===== src/rtl/pipe_hazard_ctrl_pkg.sv =====
// Shared types for the pipeline hazard controller.
//   pipe_stall_t   : stall code driven to every pipeline latch enable
//   hazard_state_t : sequencer state (run, data-cache wait, halt drain, halted)
//   loadUse()      : load-use hazard detect between the EX load and the ID operands
package pipe_hazard_ctrl_pkg;

  typedef enum logic [2:0] {
    NO_STALL   = 3'd0,
    IFID_STALL = 3'd1,
    IDEX_STALL = 3'd2,
    FULL_STALL = 3'd3
  } pipe_stall_t;

  typedef enum logic [1:0] {
    HZ_RUN,
    HZ_DWAIT,
    HZ_DRAIN,
    HZ_HALTED
  } hazard_state_t;

  // A load targeting $zero never produces a usable value, so it cannot create a hazard.
  function automatic logic loadUse(input logic       exDataRead,
                                   input logic [4:0] exRt,
                                   input logic [4:0] idRs,
                                   input logic [4:0] idRt);
    return exDataRead && (exRt != 5'd0) && ((exRt == idRs) || (exRt == idRt));
  endfunction

endpackage


===== src/rtl/sat_counter.sv =====
// Saturating up-counter used for the hazard performance counters.
//   clk   : clock
//   rst   : synchronous active-high clear
//   inc   : count this cycle
//   count : current value, sticks at all-ones
module sat_counter #(
  parameter int W = 32
) (
  input  logic         clk,
  input  logic         rst,
  input  logic         inc,
  output logic [W-1:0] count
);

  always_ff @(posedge clk) begin
    if (rst) begin
      count <= '0;
    end else if (inc && (count != '1)) begin
      count <= count + 1'b1;
    end
  end

endmodule


===== src/rtl/pipe_hazard_ctrl.sv =====
// Central sequencer for the 5-stage pipeline latches. Each cycle it picks the
// stall code, the IF/ID and ID/EX flushes and the PC enable from load-use
// hazards, cache waits, EX-resolved redirects and the halt drain, and keeps
// saturating stall/flush performance counters.
//   CLK, RST          : clock, synchronous active-high reset
//   ihit, dhit        : icache / dcache completion this cycle
//   id_rs, id_rt      : operand registers of the instruction in ID
//   ex_DataRead, ex_rt: load in EX and its destination
//   mem_access        : MEM-stage instruction accesses the dcache
//   ex_redirect       : taken branch / jump resolved in EX
//   mem_Halt, wb_Halt : halt marker in MEM / WB
//   stall             : pipe_stall_t code
//   flush_ifid/idex   : load bubble into that latch on the next edge
//   pc_en             : PC may update
//   halt              : sticky CPU halt
//   stall_cnt         : cycles stalled (halted cycles excluded)
//   flush_cnt         : redirect flushes taken
module pipe_hazard_ctrl
  import pipe_hazard_ctrl_pkg::*;
#(
  parameter int CNT_W = 32
) (
  input  logic             CLK,
  input  logic             RST,
  input  logic             ihit,
  input  logic             dhit,
  input  logic [4:0]       id_rs,
  input  logic [4:0]       id_rt,
  input  logic             ex_DataRead,
  input  logic [4:0]       ex_rt,
  input  logic             mem_access,
  input  logic             ex_redirect,
  input  logic             mem_Halt,
  input  logic             wb_Halt,
  output pipe_stall_t      stall,
  output logic             flush_ifid,
  output logic             flush_idex,
  output logic             pc_en,
  output logic             halt,
  output logic [CNT_W-1:0] stall_cnt,
  output logic [CNT_W-1:0] flush_cnt
);

  hazard_state_t state, nxtState;
  logic          redirectTaken;
  logic          incStall;

  always_ff @(posedge CLK) begin
    if (RST) begin
      state <= HZ_RUN;
    end else begin
      state <= nxtState;
    end
  end

  always_comb begin
    nxtState      = state;
    stall         = NO_STALL;
    pc_en         = 1'b1;
    flush_ifid    = 1'b0;
    flush_idex    = 1'b0;
    halt          = 1'b0;
    redirectTaken = 1'b0;
    case (state)
      HZ_RUN: begin
        if (mem_access && !dhit) begin
          stall    = FULL_STALL;
          pc_en    = 1'b0;
          nxtState = HZ_DWAIT;
        end else if (mem_Halt) begin
          stall      = IDEX_STALL;
          pc_en      = 1'b0;
          flush_ifid = 1'b1;
          nxtState   = HZ_DRAIN;
        end else if (ex_redirect) begin
          // Redirect outranks load-use: the dependent instruction is squashed anyway.
          flush_ifid    = 1'b1;
          flush_idex    = 1'b1;
          redirectTaken = 1'b1;
        end else if (loadUse(ex_DataRead, ex_rt, id_rs, id_rt) || !ihit) begin
          // Both cases share one code, so a coincident icache miss costs no extra count.
          stall = IFID_STALL;
          pc_en = 1'b0;
        end
      end
      HZ_DWAIT: begin
        // Release in the dhit cycle itself; a frozen EX redirect is picked up in RUN next cycle.
        if (!dhit) begin
          stall = FULL_STALL;
          pc_en = 1'b0;
        end else begin
          nxtState = HZ_RUN;
        end
      end
      HZ_DRAIN: begin
        stall      = IDEX_STALL;
        pc_en      = 1'b0;
        flush_ifid = 1'b1;
        if (wb_Halt) begin
          nxtState = HZ_HALTED;
        end
      end
      HZ_HALTED: begin
        halt  = 1'b1;
        stall = FULL_STALL;
        pc_en = 1'b0;
      end
      default: nxtState = HZ_RUN;
    endcase

    // While in reset every latch holds a bubble and nothing advances.
    if (RST) begin
      nxtState      = HZ_RUN;
      stall         = FULL_STALL;
      pc_en         = 1'b0;
      flush_ifid    = 1'b1;
      flush_idex    = 1'b1;
      halt          = 1'b0;
      redirectTaken = 1'b0;
    end
  end

  assign incStall = (stall != NO_STALL) && (state != HZ_HALTED) && !RST;

  sat_counter #(.W(CNT_W)) uStallCnt (
    .clk   (CLK),
    .rst   (RST),
    .inc   (incStall),
    .count (stall_cnt)
  );

  sat_counter #(.W(CNT_W)) uFlushCnt (
    .clk   (CLK),
    .rst   (RST),
    .inc   (redirectTaken),
    .count (flush_cnt)
  );

endmodule


===== config.mk =====
export PLATFORM = ihp-sg13g2
export DESIGN_NAME = pipe_hazard_ctrl
export DESIGN_NICKNAME = d
export VERILOG_FILES = /design/src/rtl/pipe_hazard_ctrl_pkg.sv /design/src/rtl/sat_counter.sv /design/src/rtl/pipe_hazard_ctrl.sv
export SDC_FILE = /design/constraint.sdc
export NUM_CORES = 1
export LEC_CHECK = 0
export ABC_CLOCK_PERIOD_IN_PS = 1650
export BUFFER_PORTS_ARGS = -buffer_cell sg13g2_buf_4
export CORE_MARGIN = 22
export CORE_UTILIZATION = 50
export DETAILED_ROUTE_END_ITERATION = 16
export PLACE_DENSITY = 0.84
export SKIP_LAST_GASP = 1
export SLEW_MARGIN = 20
export SYNTH_ARGS = -nofsm -noshare
export SYNTH_HDL_FRONTEND = slang
export SYNTH_SLANG_ARGS = --single-unit
export TNS_END_PERCENT = 50

===== constraint.sdc =====
create_clock -name CLK -period 1.65 [get_ports CLK]
set_input_delay 0.33 -clock CLK [delete_from_list [all_inputs] [get_ports CLK]]
set_output_delay 0.33 -clock CLK [all_outputs]
set_load 0.02 [all_outputs]

==> results of run 1 <==
[worst max-delay path: stages (launching register included)]
cell and delay (ns):
dfrbpq_2 0.21, or2_1 0.12, a21o_1 0.11, or2_1 0.11, o21ai_1 0.13, buf_8 0.11
inv_1 0.04, buf_4 0.09
[stage by stage]
| step | hold slack, ns | power (W) | setup TNS (ns) | worst slack [ns] |
|---|---|---|---|---|
| 2_1_floorplan | 0.335 | 0.00237 | 0 | 0.166 |
| 3_3_place_gp | 0.297 | 0.00247 | 0 | 0.0531 |
| 3_5_place_dp | 0.295 | 0.00248 | 0 | 0.0497 |
| 4_1_cts | 0.150 | 0.00373 | 0 | 0.0112 |
| 5_1_grt | 0.142 | 0.00383 | -0.0480 | -0.0275 |
| 6_report | 0.158 | 0.00372 | 0 | 0.0686 |
[worst max path at each step]
stage	end	start	slack [ns]	depth (start not counted)
CTS	pc_en	state[0]$_SDFFE_PP0P_	0.01	7
finish	pc_en	state[1]$_SDFFE_PP0P_	0.07	7
floorplan	pc_en	mem_Halt	0.17	7
global placement	uStallCnt.count[23]$_SDFFE_PP0P_	ex_rt[1]	0.05	9
global route	uFlushCnt.count[22]$_SDFFE_PP0P_	uFlushCnt.count[2]$_SDFFE_PP0P_	-0.03	8
detailed placement	uStallCnt.count[17]$_SDFFE_PP0P_	ex_rt[1]	0.05	9
[sequential cells by signal, summed over array words and instances, names as in the netlist]
name,cells
uStallCnt.count,32
uFlushCnt.count,32
state,2
[area by class of cell]
| class | count | area share |
|---|---|---|
| multi-input cells | 342 | 0.371 |
| flip-flops and latches | 66 | 0.331 |
| repair buffers | 156 | 0.190 |
| tie cells | 67 | 0.0497 |
| clock buffers | 17 | 0.0400 |
| inverters | 20 | 0.0111 |
| clock inverters | 14 | 0.00778 |
[cells by family after synthesis]
group / Yosys count / synth area share
other: 2 / 0.00200
flip-flops: 66 / 0.446
multiplexers: 19 / 0.0475
AND/OR/NAND/NOR: 242 / 0.313
buffers and inverters: 48 / 0.0518
XOR/XNOR: 39 / 0.0780
AO/OA/AOI/OAI: 42 / 0.0620
[power groups by stage]
stage	Sequential [W]	Combinational (W)	Clock [W]
2_1_floorplan	0.00223	0.000143	0
3_3_place_gp	0.00222	0.000249	0
3_5_place_dp	0.00222	0.000256	0
4_1_cts	0.00220	0.000258	0.00128
5_1_grt	0.00220	0.000296	0.00134
6_report	0.00220	0.000270	0.00125
[layer usage]
metal	up-vias	track usage
Metal1	2007	-
Metal2	1673	0.218
Metal3	97	0.116
Metal4	0	0.00223
Metal5	-	0
[layout by cell type (no fill, tap or decap), types with 10 or more instances in the layout]
| cell type | count |
|---|---|
| buf_4 | 95 |
| nor2_1 | 66 |
| tiehi | 66 |
| dfrbpq_1 | 64 |
| buf_1 | 55 |
| nand3_1 | 35 |
| inv_1 | 34 |
| nand4_1 | 33 |
| xor2_1 | 32 |
| nor2b_1 | 21 |
| a21oi_1 | 19 |
| mux2_1 | 19 |
| buf_8 | 18 |
| nand2_1 | 17 |
| nor3_1 | 16 |
| a21o_1 | 14 |
| nor4_1 | 10 |
[timing repair]
item | in CTS | in global routing
setup endpoints to repair | 1 | 9
hold buffers | 0 | 0
pin swaps | 0 | 6
setup buffers | 0 | 12
gates resized for setup | 3 | 2
==> flow_summary.ini, run 1 <==
[sta]
maxSlewHeadroom = 0.900
fin_worst_skew_ns = 0.00293
slew_viol_final = 0
fin_crit_sh = 0.958
fmax_ghz = 0.632
period_needed_ns = 1.58
hold_viol = 0
worst_pin_slew_ns = 0.250
final-setup-viol-count = 0
drv_fanout = 1
grt_setup_unrepaired = yes

[hold_path]
hold_depth = 2
holdCritPathClass = in2reg
hold_start = RST
hold_end = state[1]$_SDFFE_PP0P_

[finish]
fillCellCount = 648
utilization = 0.696
fin_area_um2 = 9790
nNetsFinal = 694
stdcell_count = 682
multiInputGateArea_um2 = 3630
area.growth.synth_to_final_pct = 34.9
seq_area_um2 = 3240
drive_gt1_frac = 0.195
diodes = 0

[floorplan]
fp.dieArea_um2 = 27100
ios = 95
core.rowCount = 31
start_util = 0.516
die_w_um = 164
die_h_um = 164
core_um2 = 14100
nWellTaps = 0

[yosys]
syn_inst = 458
synth_flop_cell = dfrbpq_1
synth-seq-cells = 66
synth_cell_types = 36
ys_top_cells_by_area = dfrbpq_1 (45%), nor2_1 (6.6%), xor2_1 (6.4%), nand4_1 (5.0%), mux2_1 (4.8%)
synth.avg_cell_area_um2 = 15.8
synth-seq-area-share = 0.446
yosysTopAreaCell = dfrbpq_1
synth_top_area_frac = 0.446
netlist_area_um2 = 7260
yosys_warnings = 1
synthTopCellsByCount = dfrbpq_1 (66), nor2_1 (66), nand3_1 (35), nand4_1 (33), xor2_1 (32)

[worst_setup_path]
crit_type = reg2out
start_kind = flip-flop
worstPathRequired_ns = 1.32
cp-end-kind = output pin
r2r_start = uFlushCnt.count[2]$_SDFFE_PP0P_
worst-path-max-fanout = 6
r2r_slack_ns = 0.12
ff2ff_path_depth = 8
arrival_ns = 1.25
r2r_end = uFlushCnt.count[19]$_SDFFE_PP0P_

[power]
p_clk_frac = 0.336
powerDensity_nw_per_um2 = 380
power_leakage_nw = 334
power_frac_comb = 0.073
p_seq_frac = 0.591
p_sw_w = 0.000651
swShare = 0.175
worst_ir_drop_vdd_mv = 7.35
p_int_w = 0.00307

[route]
wire_per_inst_um = 23.1
dr.pass1.iters = 4
drc = 0
route.metal4.wl_um = 614
vias = 3777
topRoutingLayerUsed = Metal4
metal2_length_um = 8810
avgViaCountPerCell = 5.54
wl_metal3_um = 6360
drt_iter0_drc = 236
routed_wl_um = 15800
ant_nets = 0

[clocking]
cts_made_buffers = 17
clk_pin_slew_worst_paths_ns = 0.03
cts_tree = built
cts_sinks = 66
h-tree-depth = 4
clockBufferDepth = 2
cts_root_buffer = buf_4
clk_latency_ns = 0.33

[job]
maxCapViolations = 0

[outcome]
violations = fanout limit
outcome = complete, but fails checks

[placed_design]
gp_congestion = 0.543
io_buffers = 93
dp_hpwl_um = 12500
placed_area_um2 = 9200
placed_cells = 639

[global_route]
overflow = 0
grt_pass1_wl_um = 24800
antenna_found_initial = 0
grt_max_degree = 17
grt_pass1_vias = 3824
grt_usage = 0.0811
No activity file was read; power rests on OpenSTA's default activity.
==> inputs of run 2 (changes only) <==
Settings changed: RECOVER_POWER set to 25.
==> run 2 against run 1 <==
The run still ends with fanout limit unresolved. Flip-flop and latch count unchanged. Utilization decreased by 1.5 points. Worst setup slack got worse by 0.00064 ns. Total power about the same. First-iteration DRC count decreased by 12%. Global-route usage unchanged. Routed wire length decreased by 0.11%. Final cell count unchanged. Critical path type unchanged. Largest power group unchanged.
==> flow_summary.ini, run 2 (synthesis gave the netlist of run 1 again) <==
[sta]
hold_viol = 0
final-setup-viol-count = 0
slew_viol_final = 0
grt_setup_unrepaired = yes
worst_pin_slew_ns = 0.250
period_needed_ns = 1.58
fin_worst_skew_ns = 0.00417
maxSlewHeadroom = 0.900
fmax_ghz = 0.632
drv_fanout = 1
fin_crit_sh = 0.959

[route]
avgViaCountPerCell = 5.55
wire_per_inst_um = 23.1
metal2_length_um = 8710
dr.pass1.iters = 4
drt_iter0_drc = 207
drc = 0
ant_nets = 0
route.metal4.wl_um = 669
wl_metal3_um = 6390
routed_wl_um = 15800
vias = 3786
topRoutingLayerUsed = Metal4

[worst_setup_path]
start_kind = flip-flop
worst-path-buf-inv = 3
crit_family = compound AO/OA/AOI/OAI gates
critPathMaxStageDelay_ns = 0.21
worstPathRequired_ns = 1.32
worst-path-max-fanout = 6
crit_path_frequent_cell = or2_1
arrival_ns = 1.25
crit_type = reg2out
crit_slowest_cell = dfrbpq_2
cp-end-kind = output pin
cp_cell_sequence = or2_1 -> a21o_1 -> or2_1 -> o21ai_1 -> buf_8 -> inv_1 -> buf_4

[placed_design]
io_buffers = 93
placed_area_um2 = 9200
dp_hpwl_um = 12500
gp_congestion = 0.543

[floorplan]
die_w_um = 164
nWellTaps = 0
ios = 95
fp.dieArea_um2 = 27100
core_um2 = 14100
start_util = 0.516
die_h_um = 164
core.rowCount = 31

[power]
swShare = 0.175
worst_ir_drop_vdd_mv = 7.34
power_frac_comb = 0.073
power_leakage_nw = 337
p_clk_frac = 0.336
p_seq_frac = 0.591
powerDensity_nw_per_um2 = 388
p_int_w = 0.00307
p_sw_w = 0.000649
p_total_w = 0.00372

[clocking]
clockBufferDepth = 2
cts_made_buffers = 17
clk_pin_slew_worst_paths_ns = 0.03
cts_root_buffer = buf_4
cts_sinks = 66
cts_tree = built
h-tree-depth = 4
clk_latency_ns = 0.33

[outcome]
outcome = complete, but fails checks
violations = fanout limit

[hold_path]
holdCritPathClass = in2reg

[finish]
reg_top3 = uFlushCnt.count x32, uStallCnt.count x32, state x2
drive_gt1_frac = 0.151
area.growth.synth_to_final_pct = 31.9
layout_common_cells = buf_1 (85), nor2_1 (66), tiehi (66)
final_common_cell = buf_1
fin_area_um2 = 9570
nNetsFinal = 694
diodes = 0

[global_route]
grt_usage = 0.0811
grt_pass1_vias = 3824
grt_max_degree = 17
antenna_found_initial = 0
overflow = 0
grt_pass1_wl_um = 24800

[job]
maxCapViolations = 0
-- run 2: cell types whose count changed in the layout (fill, tap and decap cells not counted) --
cell / before / now
buf_4: 95 / 65
buf_1: 55 / 85
-- run 2: per-stage QoR --
step / instances / TNS [ns] / utilization / hold slack, ns / worst slack (ns)
after floorplan: 523 / 0 / - / 0.335 / 0.166
after global placement: 639 / 0 / 0.654 / 0.297 / 0.0531
after detailed placement: 639 / 0 / 0.654 / 0.295 / 0.0497
after CTS: 670 / 0 / 0.688 / 0.150 / 0.0112
after global routing: 682 / -0.0480 / 0.681 / 0.142 / -0.0275
final: 682 / 0 / 0.681 / 0.155 / 0.0680
-- run 2: layout make-up --
type	instances	area [um2]
clock buffer	17	392
clock inverter	14	76.2
fill	677	4490
inverter	20	109
multi-input combinational	342	3630
sequential	66	3240
tie	67	486
timing repair buffer	156	1640
-- run 2: worst register-to-register path: stages, from the launching register on --
cell and delay (ns):
dfrbpq_1 0.23, nand4_1 0.13, buf_1 0.14, or4_1 0.26, nor4_2 0.12, buf_1 0.18
nand4_1 0.16, xor2_1 0.13, nor2_1 0.05
-- run 2: per-layer routing --
metal | up-vias | GRT usage
Metal3 | 97 | 0.116
Metal4 | 0 | 0.00223
Metal2 | 1681 | 0.218
Metal1 | 2008 | -
Metal5 | - | 0
-- run 2: path summary, 6_finish.rpt --
path	cells past startpoint	slack (ns)	endpoint	from
max reg2reg	8	0.12	uFlushCnt.count[19]$_SDFFE_PP0P_	uFlushCnt.count[2]$_SDFFE_PP0P_
min reg2reg	2	0.30	uFlushCnt.count[23]$_SDFFE_PP0P_	uFlushCnt.count[23]$_SDFFE_PP0P_
max	7	0.07	pc_en	state[1]$_SDFFE_PP0P_
min	2	0.16	state[1]$_SDFFE_PP0P_	RST
-- run 2: power by group through the flow --
stage / clock network (W) / logic [W] / registers (W)
3_3_place_gp: 0 / 0.000249 / 0.00222
5_1_grt: 0.00134 / 0.000296 / 0.00220
6_report: 0.00125 / 0.000271 / 0.00220
3_5_place_dp: 0 / 0.000256 / 0.00222
2_1_floorplan: 0 / 0.000143 / 0.00223
4_1_cts: 0.00128 / 0.000258 / 0.00220
-- run 2: what timing repair did --
action	CTS	global route
gates resized for setup	3	2
setup buffers	0	12
hold buffers	0	0
endpoints found under the setup margin	1	9
pin swaps	0	6
==> inputs of run 3 (changes only) <==
Settings changed: SYNTH_HIERARCHICAL set to 1.
==> run 3 against run 2 <==
The run still ends with fanout limit unresolved. Routed wire length fell by 1.7%. Total power fell by 2.5%. Die area fell by 2.7%. Maximum frequency decreased by 2.1%. Clock power hardly changed. Sequential power about the same. Count of clock-buffer cells in the layout unchanged. Clock skew increased by 0.0017 ns. Combinational power shrank 29%. Final cell count is 0.44% higher. Via count up 3.8%. Critical endpoint is now uStallCnt/count[27]$_SDFFE_PP0P_.
==> flow_summary.ini, run 3 <==
[route]
wire_per_inst_um = 22.6
wl_metal3_um = 5990
dr.pass1.iters = 4
drc = 0
metal2_length_um = 8880
ant_nets = 0
vias = 3929
route.metal4.wl_um = 628
routed_wl_um = 15500
drt_iter0_drc = 242
avgViaCountPerCell = 5.74

[outcome]
outcome = complete, but fails checks
violations = fanout limit

[floorplan]
core.rowCount = 31
ios = 95
die_h_um = 162
core_um2 = 13800
fp.dieArea_um2 = 26300
start_util = 0.506
nWellTaps = 0
die_w_um = 162

[power]
powerDensity_nw_per_um2 = 374
p_total_w = 0.00362
worst_ir_drop_vdd_mv = 4.84
power_leakage_nw = 324

[worst_setup_path]
cp-end-kind = flip-flop
crit_type = reg2reg
arrival_ns = 1.82
worst-path-max-fanout = 6
start_kind = flip-flop
worstPathRequired_ns = 1.85

[yosys]
netlist_area_um2 = 6990
yosysMostFrequentCell = dfrbpq_1
yosys_warnings = 5
synth_top_area_frac = 0.462
synth_cell_types = 36
syn_inst = 443
synth_flop_cell = dfrbpq_1
synthTopCellsByCount = dfrbpq_1 (66), o21ai_1 (45), nor2_1 (34), a21oi_1 (32), nand2_1 (28)
yosysTopAreaCell = dfrbpq_1
ys_top_cells_by_area = dfrbpq_1 (46%), o21ai_1 (5.8%), a21oi_1 (4.2%), xor2_1 (4.2%), nand4_1 (3.7%)
synth-seq-area-share = 0.462
synth-seq-cells = 66
synth.avg_cell_area_um2 = 15.8

[sta]
maxSlewHeadroom = 0.898
fin_crit_sh = 0.979
fmax_ghz = 0.619
period_needed_ns = 1.62
slew_viol_final = 0
final-setup-viol-count = 0
grt_setup_unrepaired = yes
drv_fanout = 1
tns_ns = 0
fin_ws_ns = 0.0343
worst_pin_slew_ns = 0.256
hold_viol = 0
hold_slack_ns = 0.269
fin_worst_skew_ns = 0.00591

[job]
maxCapViolations = 0

[global_route]
grt_pass1_wl_um = 24400
grt_pass1_vias = 3843
overflow = 0
grt_usage = 0.0802
antenna_found_initial = 0
grt_max_degree = 17

[finish]
area.growth.synth_to_final_pct = 38.7
utilization = 0.701
nNetsFinal = 697
fillCellCount = 644
seq_area_um2 = 3240
final_common_cell = buf_4
diodes = 0
multiInputGateArea_um2 = 3450
layout_common_cells = buf_4 (100), tiehi (66), dfrbpq_1 (64)
drive_gt1_frac = 0.235
reg_top3 = uFlushCnt/count x32, uStallCnt/count x32, state x2

[clocking]
clk_latency_ns = 0.33
cts_root_buffer = buf_4
clockBufferDepth = 2
cts_sinks = 66
clk_pin_slew_worst_paths_ns = 0.03
cts_made_buffers = 17
h-tree-depth = 4
cts_tree = built
ctsHoldBuffers = 0

[placed_design]
io_buffers = 93
dp_hpwl_um = 12200
pre_cts_ws_ns = -0.257
gp_congestion = 0.520

[hold_path]
holdCritPathClass = in2reg
[run 3: layout make-up]
| type | instances | area share |
|---|---|---|
| tie | 67 | 0.0501 |
| multi-input combinational | 331 | 0.356 |
| sequential | 66 | 0.334 |
| inverter | 27 | 0.0153 |
| clock buffer | 17 | 0.0404 |
| clock inverter | 14 | 0.00786 |
| timing repair buffer | 163 | 0.197 |
[run 3: final timing paths]
check,startpoint,endpoint,slack [ns],cells after the start
setup / recovery,state[0]$_SDFFE_PP0P_,uStallCnt/count[27]$_SDFFE_PP0P_,0.03,10
hold / removal,mem_Halt,state[1]$_SDFFE_PP0P_,0.27,4
setup reg to reg,state[0]$_SDFFE_PP0P_,uStallCnt/count[27]$_SDFFE_PP0P_,0.03,10
hold reg to reg,uFlushCnt/count[22]$_SDFFE_PP0P_,uFlushCnt/count[22]$_SDFFE_PP0P_,0.34,2
[run 3: cell families (layout without fill, tap and decap cells)]
kind of cell | after synthesis | after routing | synth area share
AND/OR/NAND/NOR | 209 | 209 | 0.297
flip-flops | 66 | 66 | 0.462
AO/OA/AOI/OAI | 92 | 92 | 0.130
buffers and inverters | 42 | 221 | 0.0441
XOR/XNOR | 30 | 30 | 0.0623
other | 4 | 67 | 0.00415
[run 3: critical path, cell delays in order, from the launching register on]
cell and delay (ns):
dfrbpq_2 0.21, nor2_2 0.05, o21ai_1 0.17, o21ai_1 0.11, a21oi_2 0.09, nand2_2 0.07, nor4_2 0.22, nand4_1 0.19
buf_4 0.14, or3_2 0.16, a21oi_1 0.07
[run 3: timing repair]
| action | 4_1_cts | 5_1_grt |
|---|---|---|
| setup buffers | 0 | 3 |
| gates resized for setup | 0 | 5 |
| endpoints found under the setup margin | 0 | 21 |
[run 3: power by group]
group          internal, W  switching (W)  total, W
combinational    0.0000875       0.000105  0.000193
clock             0.000755       0.000486   0.00124
sequential         0.00218      0.0000112   0.00219
total              0.00302       0.000602   0.00362
[run 3: metal layers]
| layer | track usage | part of all wire |
|---|---|---|
| Metal2 | 0.223 | 0.57 |
| Metal3 | 0.111 | 0.39 |
| Metal4 | 0.000524 | 0.041 |
| Metal5 | 0 | 0 |
[run 3: stage by stage]
| step | area [um2] | cells |
|---|---|---|
| after global routing | 9700 | 685 |
| after floorplan | 7460 | 506 |
| after global placement | 9190 | 651 |
| after detailed placement | 9190 | 651 |
| after CTS | 9660 | 682 |
| final | 9700 | 685 |
